[src/rtl/bcd_display_scan_pkg.sv]
// Shared types and segment constants for the multiplexed BCD display scanner.
// Segment bit order is gfedcba, active-high.
package bcd_display_scan_pkg;

   typedef enum logic [1:0] {
      IDLE = 2'd0,
      DIG0 = 2'd1,
      DIG1 = 2'd2,
      DIG2 = 2'd3
   } scan_state_t;

   localparam logic [6:0] SEG_0    = 7'h3F;
   localparam logic [6:0] SEG_1    = 7'h06;
   localparam logic [6:0] SEG_2    = 7'h5B;
   localparam logic [6:0] SEG_3    = 7'h4F;
   localparam logic [6:0] SEG_4    = 7'h66;
   localparam logic [6:0] SEG_5    = 7'h6D;
   localparam logic [6:0] SEG_6    = 7'h7D;
   localparam logic [6:0] SEG_7    = 7'h07;
   localparam logic [6:0] SEG_8    = 7'h7F;
   localparam logic [6:0] SEG_9    = 7'h6F;
   localparam logic [6:0] SEG_DASH = 7'h40;
   localparam logic [6:0] SEG_OFF  = 7'h00;

   function automatic logic [2:0] anode_of(input scan_state_t s);
      logic [2:0] a;
      a = 3'b000;
      case (s)
         DIG0:    a = 3'b001;
         DIG1:    a = 3'b010;
         DIG2:    a = 3'b100;
         default: a = 3'b000;
      endcase
      return a;
   endfunction

endpackage

[src/rtl/bcd_display_scan_bcd_to_seg7.sv]
// Combinational BCD to 7-segment decoder (gfedcba, active-high).
// Non-BCD codes render as a dash so corrupt digits are visible on the panel.
module bcd_to_seg7
   import bcd_display_scan_pkg::*;
(
   input  logic [3:0] digit,
   output logic [6:0] seg
);

   always_comb begin
      seg = SEG_DASH;
      case (digit)
         4'd0:    seg = SEG_0;
         4'd1:    seg = SEG_1;
         4'd2:    seg = SEG_2;
         4'd3:    seg = SEG_3;
         4'd4:    seg = SEG_4;
         4'd5:    seg = SEG_5;
         4'd6:    seg = SEG_6;
         4'd7:    seg = SEG_7;
         4'd8:    seg = SEG_8;
         4'd9:    seg = SEG_9;
         default: seg = SEG_DASH;
      endcase
   end

endmodule

[src/rtl/bcd_display_scan.sv]
// Time-multiplexed 3-digit 7-segment scanner with frame-coherent digit snapshot.
// Optional LEADING_ZERO_BLANK_EN blanks leading zeros in the hundreds/tens slots.
//
// state | meaning
// IDLE  | display blanked, waiting for the first prescaler tick
// DIG0  | units slot driven (An bit0); entered with a fresh snapshot
// DIG1  | tens slot driven (An bit1)
// DIG2  | hundreds slot driven (An bit2); next tick wraps and re-captures
module bcd_display_scan
   import bcd_display_scan_pkg::*;
#(
   parameter int SCAN_DIV   = 1000,
   parameter bit ACTIVE_LOW = 1'b0
)(
   input  logic       Clock,
   input  logic       nReset,
   input  logic       Enable,
   input  logic [3:0] Di1,
   input  logic [3:0] Di10,
   input  logic [3:0] Di100,
   output logic [6:0] Seg,
   output logic [2:0] An,
   output logic       FrameStart
);

   localparam int            PW      = (SCAN_DIV > 2) ? $clog2(SCAN_DIV) : 1;
   localparam logic [PW-1:0] PS_LAST = PW'(SCAN_DIV - 1);
   localparam logic [6:0]    SEG_POL = ACTIVE_LOW ? 7'h7F : 7'h00;
   localparam logic [2:0]    AN_POL  = ACTIVE_LOW ? 3'h7 : 3'h0;

   logic [PW-1:0] prescaler;
   logic          tick;
   scan_state_t   state, state_nxt;
   logic [3:0]    snap_1, snap_10, snap_100;
   logic          capture;
   logic [3:0]    src_1, src_10, src_100;
   logic [3:0]    dig_sel;
   logic [6:0]    seg_dec;
   logic          blank;
   logic [6:0]    seg_nxt;
   logic [2:0]    an_nxt;
   logic          fs_nxt;

   assign tick = Enable && (prescaler == PS_LAST);

   always_ff @(posedge Clock or negedge nReset) begin
      if (!nReset) begin
         prescaler <= '0;
      end else if (!Enable || tick) begin
         prescaler <= '0;
      end else begin
         prescaler <= prescaler + PW'(1);
      end
   end

   always_ff @(posedge Clock or negedge nReset) begin
      if (!nReset) begin
         state <= IDLE;
      end else begin
         state <= state_nxt;
      end
   end

   always_comb begin
      state_nxt = state;
      if (!Enable) begin
         state_nxt = IDLE;
      end else if (tick) begin
         case (state)
            IDLE:    state_nxt = DIG0;
            DIG0:    state_nxt = DIG1;
            DIG1:    state_nxt = DIG2;
            DIG2:    state_nxt = DIG0;
            default: state_nxt = IDLE;
         endcase
      end
   end

   // Capture happens on every edge that lands in DIG0, so a frame is never torn.
   assign capture = tick && ((state == IDLE) || (state == DIG2));

   always_ff @(posedge Clock or negedge nReset) begin
      if (!nReset) begin
         snap_1   <= 4'd0;
         snap_10  <= 4'd0;
         snap_100 <= 4'd0;
      end else if (capture) begin
         snap_1   <= Di1;
         snap_10  <= Di10;
         snap_100 <= Di100;
      end
   end

   // On capture edges the register is not loaded yet, so decode straight from the inputs.
   assign src_1   = capture ? Di1   : snap_1;
   assign src_10  = capture ? Di10  : snap_10;
   assign src_100 = capture ? Di100 : snap_100;

   always_comb begin
      dig_sel = src_1;
      case (state_nxt)
         DIG1:    dig_sel = src_10;
         DIG2:    dig_sel = src_100;
         default: dig_sel = src_1;
      endcase
   end

   bcd_to_seg7 u_dec (
      .digit (dig_sel),
      .seg   (seg_dec)
   );

`ifdef LEADING_ZERO_BLANK_EN
   assign blank = ((state_nxt == DIG2) && (src_100 == 4'd0)) ||
                  ((state_nxt == DIG1) && (src_100 == 4'd0) && (src_10 == 4'd0));
`else
   assign blank = 1'b0;
`endif

   always_comb begin
      an_nxt  = anode_of(state_nxt);
      seg_nxt = seg_dec;
      if ((state_nxt == IDLE) || blank) begin
         seg_nxt = SEG_OFF;
      end
      fs_nxt = tick && (state == DIG2);
   end

   always_ff @(posedge Clock or negedge nReset) begin
      if (!nReset) begin
         Seg        <= SEG_OFF ^ SEG_POL;
         An         <= 3'b000 ^ AN_POL;
         FrameStart <= 1'b0;
      end else begin
         Seg        <= seg_nxt ^ SEG_POL;
         An         <= an_nxt ^ AN_POL;
         FrameStart <= fs_nxt;
      end
   end

endmodule

[config.mk]
export PLATFORM = asap7
export DESIGN_NAME = bcd_display_scan
export DESIGN_NICKNAME = d
export VERILOG_FILES = /design/src/rtl/bcd_display_scan_pkg.sv /design/src/rtl/bcd_display_scan_bcd_to_seg7.sv /design/src/rtl/bcd_display_scan.sv
export SDC_FILE = /design/constraint.sdc
export NUM_CORES = 1
export LEC_CHECK = 0
export ABC_AREA = 0
export BUFFER_PORTS_ARGS = -buffer_cell BUFx2_ASAP7_75t_R
export CORE_AREA = 1 1 8.4 8.6
export CORNER = TC
export CTS_BUF_LIST = BUFx4_ASAP7_75t_R
export CTS_CLUSTER_DIAMETER = 8
export DETAILED_ROUTE_END_ITERATION = 16
export DIE_AREA = 0 0 9.4 9.6
export GPL_ROUTABILITY_DRIVEN = 1
export PLACE_DENSITY = 0.81
export SYNTH_ARGS = -nofsm -noshare
export SYNTH_HDL_FRONTEND = slang
export SYNTH_SLANG_ARGS = --single-unit
[constraint.sdc]
# times in ps, capacitances in fF
create_clock -name Clock -period 470 [get_ports Clock]
set_clock_uncertainty 20 [all_clocks]
set_input_delay 23.5 -clock Clock [delete_from_list [all_inputs] [get_ports Clock]]
set_output_delay 23.5 -clock Clock [all_outputs]
set_load 10 [all_outputs]
# ---- Word level (Yosys, flattened, before mapping)
# Memories as Yosys holds them, arrays and structs flattened.
# Index checks and enable logic that the tools add are counted.
dict set report totals {
  memories 1
  word_cells 36
  regBits 35
  mem_bits_ro 112
  input_bits 15
}
dict set report op_classes {
  n_reduce_logical 9
  n_mux 10
  n_eq_ne 7
  addsub 1
}
# memory depth word_bits read_ports rd_ports_with_merged_regs write_ports line_no
set mem_list {}
lappend mem_list {{(no name shown)} 16 7 1 0 0 bcd_display_scan_bcd_to_seg7.sv:12} ;# case (digit)
# cell n
set op_table {}
lappend op_table {{2-to-1 mux 4 bit} 3}
lappend op_table {{adder 10 x 1 -> 10 bit (second input constant)} 1}
lappend op_table {{== test 10 bit (second input constant)} 1}
lappend op_table {{2-to-1 mux 10 bit} 1}
lappend op_table {{one-hot mux 3 bit (3 select lines)} 1}
lappend op_table {{== test 2 bit (second input constant)} 4}
lappend op_table {{one-hot mux 4 bit (2 select lines)} 1}
lappend op_table {{2-to-1 mux 7 bit} 1}
lappend op_table {{one-hot mux 2 bit (3 select lines)} 1}
lappend op_table {{== test 2 x 1 -> 1 bit (second input constant)} 2}
lappend op_table {{zero test 2 bit} 2}
lappend op_table {{2-to-1 mux 2 bit} 2}
lappend op_table {{logical AND 1 bit} 3}
lappend op_table {{logical OR 1 bit} 2}
lappend op_table {{OR reduction 2 bit} 1}
lappend op_table {{zero test 1 bit} 1}

# ---- Logic depth before layout (Yosys ltp)
# An unclocked memory read counts as a cell.
dict set report logic_depth {
  word_depth 9
  depth_mapped 12
}

# ---- Hierarchy
# From an unflattened synthesis, not the netlist that was laid out.
dict set report hier_totals {
  hier_cells 174
  area_unflattened_um2 26.988
}
# module cells_per_inst area_each_um2 n_inst seq_area_each_um2
set modules_own_cells {}
lappend modules_own_cells {bcd_display_scan 147 24.290 1 13.268}
lappend modules_own_cells {bcd_to_seg7 27 2.697 1 0.000}

# ---- Worst setup path after synthesis
# No wires, ideal clock.
dict set report synth_path {
  path_kind {register to register}
  from {reg prescaler[0]}
  to {reg Seg[3]}
  setup_time_ps 22.2
  stages_incl_launch_ff 10
  arrival_time_ps 380.5
  required_time_ps 427.8
  path_slack_ps 47.3
  path_cell_list {DFFASRHQNx1 -> OR3x1 -> OR5x1 -> BUFx6f -> OA21x2 -> OR3x1 -> OA211x2 -> NOR2x2 -> OR3x1 -> AND4x1}
}
dict set report synth_between {
  elab_chain_len 8
}
# element line_no
set synth_lines {}
lappend synth_lines {{start, declared} bcd_display_scan.sv:31} ;# logic [PW-1:0] prescaler;
lappend synth_lines {{start signal, assigned} bcd_display_scan.sv:52} ;# prescaler <= prescaler + PW'(1);
lappend synth_lines {{== test 10 bit *} bcd_display_scan.sv:44} ;# assign tick = Enable && (prescaler == PS_LAST);
lappend synth_lines {{logical AND 1 bit *} bcd_display_scan.sv:44}
lappend synth_lines {{2-to-1 mux 2 bit} bcd_display_scan.sv:68} ;# end else if (tick) begin
lappend synth_lines {{2-to-1 mux 2 bit} bcd_display_scan.sv:66} ;# if (!Enable) begin
lappend synth_lines {{== test 2 bit} bcd_display_scan.sv:101} ;# case (state_nxt)
lappend synth_lines {{one-hot mux 4 bit (2 select lines)} bcd_display_scan.sv:101}
lappend synth_lines {{memory read (16 x 7 bit)} -}
lappend synth_lines {{2-to-1 mux 7 bit *} bcd_display_scan.sv:123} ;# if ((state_nxt == IDLE) || blank) begin
lappend synth_lines {{named net seg_nxt[3]} bcd_display_scan.sv:40} ;# logic [6:0] seg_nxt;
lappend synth_lines {{end signal, assigned} bcd_display_scan.sv:131} ;# Seg <= SEG_OFF ^ SEG_POL;
lappend synth_lines {{end signal, assigned} bcd_display_scan.sv:135} ;# Seg <= seg_nxt ^ SEG_POL;
lappend synth_lines {{end, declared} bcd_display_scan.sv:21} ;# output logic [6:0] Seg,
# The timed path passes the listed nets; every way through them passes the cells marked *.

# ---- Worst setup path in the final report
dict set report layout_path {
  from {reg prescaler[2]}
  to {reg Seg[6]}
}
# element line_no
set layout_lines {}
lappend layout_lines {{== test 10 bit} bcd_display_scan.sv:44}
lappend layout_lines {{logical AND 1 bit} bcd_display_scan.sv:44}
lappend layout_lines {{logical AND 1 bit} bcd_display_scan.sv:80} ;# assign capture = tick && ((state == IDLE) || (state == DIG2));
lappend layout_lines {{2-to-1 mux 4 bit} -}
lappend layout_lines {{named net src_100[0]} bcd_display_scan.sv:36} ;# logic [3:0] src_1, src_10, src_100;
lappend layout_lines {{one-hot mux 4 bit (2 select lines)} bcd_display_scan.sv:101}
lappend layout_lines {{memory read (16 x 7 bit)} -}
lappend layout_lines {{2-to-1 mux 7 bit} bcd_display_scan.sv:123}
lappend layout_lines {{named net seg_nxt[6]} bcd_display_scan.sv:40}
# The timed path passes the listed nets, and every way through them passes these cells.

==> reports/summary.json <==
{
  "outcome": {
    "outcome": "completed"
  },
  "worst_setup_path": {
    "critPathLaunchType": "flop",
    "criticalPathCategory": "flop to flop",
    "critical_path_end_type": "flop",
    "critical_path.top_delay_family": "simple AND/OR/NAND/NOR gates",
    "critical_path_arrival_ps": 484,
    "cp_slowest_stage_delay_ps": 73,
    "highest_delay_cell_along_the_critical_path": "OR5x1",
    "cp_max_fo": 10,
    "path_common_cell": "BUFx3",
    "worstPathRequired_ps": 499,
    "timing.critical_path.buf_inv": 2,
    "critical_path_cell_sequence": "OR3x1, OR5x1, BUFx3, BUFx3, OAI21x1, OA21x2, AO22x1, NOR2x2, OR4x1, OA211x2"
  },
  "floorplanning": {
    "die_y_microns": 9.60,
    "core_area_sq_um": 53.5,
    "pin_count": 26,
    "die_w_microns": 9.40,
    "floorplan.initialDensity_pct": 49.5,
    "floorplan.die_area_sq_um": 90.2,
    "num_rows": 27
  },
  "pwr": {
    "ir_drop_mv": 0.882,
    "cellLeakagePower_nw": 27.2,
    "total_power_draw_w": 0.000125,
    "power.density_cell_area_nw_per_um2": 3690
  },
  "clock_tree": {
    "cts.htree.levels": 2,
    "clkSinkCount": 35,
    "cts.hold.buffers_added": 28,
    "ctsResizeCount": 0,
    "clock_network_latency_to_the_later_pin_of_the_worst_skew_pair_ps": 55,
    "post-cts-setup-buffers": 0,
    "clock-root-buffer": "BUFx4",
    "clk_pin_slew_ps": 21,
    "tritoncts": "built",
    "cts_buffer_depth": 2,
    "numCtsBuffers": 5
  },
  "sta": {
    "finalHoldViolCount": 0,
    "setup-violations-final": 0,
    "slew_headroom_pct": 51.9,
    "worstMarginPinSlew_ps": 154,
    "fin_hold_ws_ps": 1.45,
    "max_freq_mhz": 2200,
    "timing.final.crit_share_pct": 96.7,
    "min_tclk_post_route_ps": 455,
    "rsz_0062_raised_after_global_routing": "no",
    "tns_ps": 0,
    "final-max-slew-violation-count": 0
  },
  "place": {
    "gp_congestion": 0.500,
    "instance_area_after_placement_sq_um": 31.0,
    "detailedPlacementHpwl_microns": 317,
    "place.port_buffers": 25
  },
  "final_layout": {
    "number_of_fillers_in_the_final_layout": 284,
    "finalNetCount": 275,
    "seqCellArea_sq_um": 13.3,
    "multi_input_comb_area_sq_um": 11.5,
    "final_common_cell": "BUFx2",
    "diodes": 0,
    "fin_area_sq_um": 33.8,
    "area_growth_pct": 27.5,
    "post_route_cells_drive_above_1_share_pct": 43.3,
    "layout.cells.most_common_list": "BUFx2, DFFASRHQNx1, TIEHIx1"
  },
  "route": {
    "route.layer.m2.wl_microns": 169,
    "drt-total-wl_microns": 446,
    "postRouteAntennaNets": 0,
    "drcViolationCount": 0,
    "vias_per_cell": 5.93,
    "m3_wire_length_microns": 223,
    "routed-wl-m4_microns": 40,
    "route.detailed.wl_per_inst_microns": 1.42,
    "detailed_route_via_count": 1869,
    "detailedRoute.firstIterationViolations": 31,
    "drt_pre_antenna_iters": 3
  },
  "synthesis": {
    "post_synth.cell_area_avg_sq_um": 0.157,
    "synth_seq_cells": 35,
    "synthDistinctLibCells": 29,
    "synth.cell_area_sq_um": 26.5,
    "yosysWarningCount": 1,
    "synth_cells": 169,
    "synth.yosys.seq_area_share_pct": 50.1
  },
  "flow_run": {
    "max_cap_violation_count": 0
  },
  "grt": {
    "grt_pass1_vias": 1762,
    "grt_usage_pct": 6.76,
    "grt_overflow_total": 0,
    "grt_start_max_net_pins": 36,
    "global_route_wire_length_before_repair_microns": 771
  },
  "hold_path": {
    "min-delay-path-class": "input pin to asynchronous set/reset pin"
  }
}
area by class of cell:
type / count / share of cell area [%]
clock buffer: 6 / 1.81
clock inverter: 2 / 0.345
inverter: 15 / 1.94
multi-input combinational: 108 / 34.2
sequential: 35 / 39.3
tap: 54 / 4.66
tie: 35 / 4.53
timing repair buffer: 60 / 13.3
cell usage after synthesis:
cell / number / area, sq um
XOR2x2: 5 / 0.802
AOI21x1: 2 / 0.233
OR2x6: 1 / 0.175
AO21x1: 2 / 0.175
BUFx2: 5 / 0.365
AND3x1: 9 / 0.787
BUFx3: 2 / 0.175
BUFx6f: 3 / 0.437
AND2x2: 11 / 0.962
AND4x1: 2 / 0.204
OR3x1: 7 / 0.612
OA21x2: 15 / 1.53
OR2x2: 5 / 0.437
OR5x1: 1 / 0.117
NOR2x1: 1 / 0.0875
NOR3x1: 1 / 0.160
TIEHIx1: 1 / 0.0437
NAND3x1: 1 / 0.160
AO22x1: 3 / 0.394
AO22x2: 1 / 0.146
NAND2x1: 10 / 0.875
DFFASRHQNx1: 35 / 13.3
AO32x1: 2 / 0.233
OAI21x1: 16 / 1.87
NOR2x2: 2 / 0.292
AOI22x1: 2 / 0.292
INVx1: 15 / 0.656
OA211x2: 5 / 0.583
OR4x1: 4 / 0.408
through the flow:
step	util (%)	std cells	setup slack, ps
after floorplan	-	203	47.3
after global placement	57.9	279	27.0
after detailed placement	57.9	279	20.3
after CTS	63.1	315	16.9
after global routing	63.1	315	2.31
final	63.1	315	15.3
flip-flops by register name, summed over array words and instances, names as in the netlist:
register	cells
snap_100	4
An	3
prescaler	10
snap_10	4
Seg	7
FrameStart	1
state	2
snap_1	4
logic make-up after synthesis:
family                    synth area share [%]
buffers and inverters                     6.17
DFF                                       50.1
AOI/OAI and AO/OA                         20.6
xor gates and xnor gates                  3.03
and+or+nand+nor                           19.9
other                                    0.165
worst paths after layout:
check,end,cells past startpoint,slack (ps),startpoint
worst min register to register,snap_100[2],2,47,snap_100[2]
worst max register to register,Seg[6],10,15,prescaler[2]
max in group asynchronous,snap_10[0],3,391,nReset
worst max-delay path,Seg[6],10,15,prescaler[2]
min in group Clock,snap_1[0],4,4,Di1[0]
worst min-delay path,snap_1[1],3,1,nReset
power by group:
part           switching (W)  internal, W
registers        0.000000373    0.0000585
logic             0.00000677   0.00000633
clock network      0.0000286    0.0000240
total              0.0000358    0.0000888
tightest hold or removal path, delay by kind of cell:
kind	cells	cell delay (ps)
buffers and inverters	3	94
layer usage:
| metal | up-vias | global-route usage [%] | part of all wire, % |
|---|---|---|---|
| M3 | 99 | 13.5 | 50 |
| M5 | 0 | 2.39 | 2.7 |
| M4 | 13 | 3.15 | 9.0 |
| M2 | 1034 | 14.1 | 38 |
| M1 | 723 | - | - |
| M7 | - | 0 | 0 |
| M6 | 0 | 0 | 0 |
(Power assumes the default switching activity.)
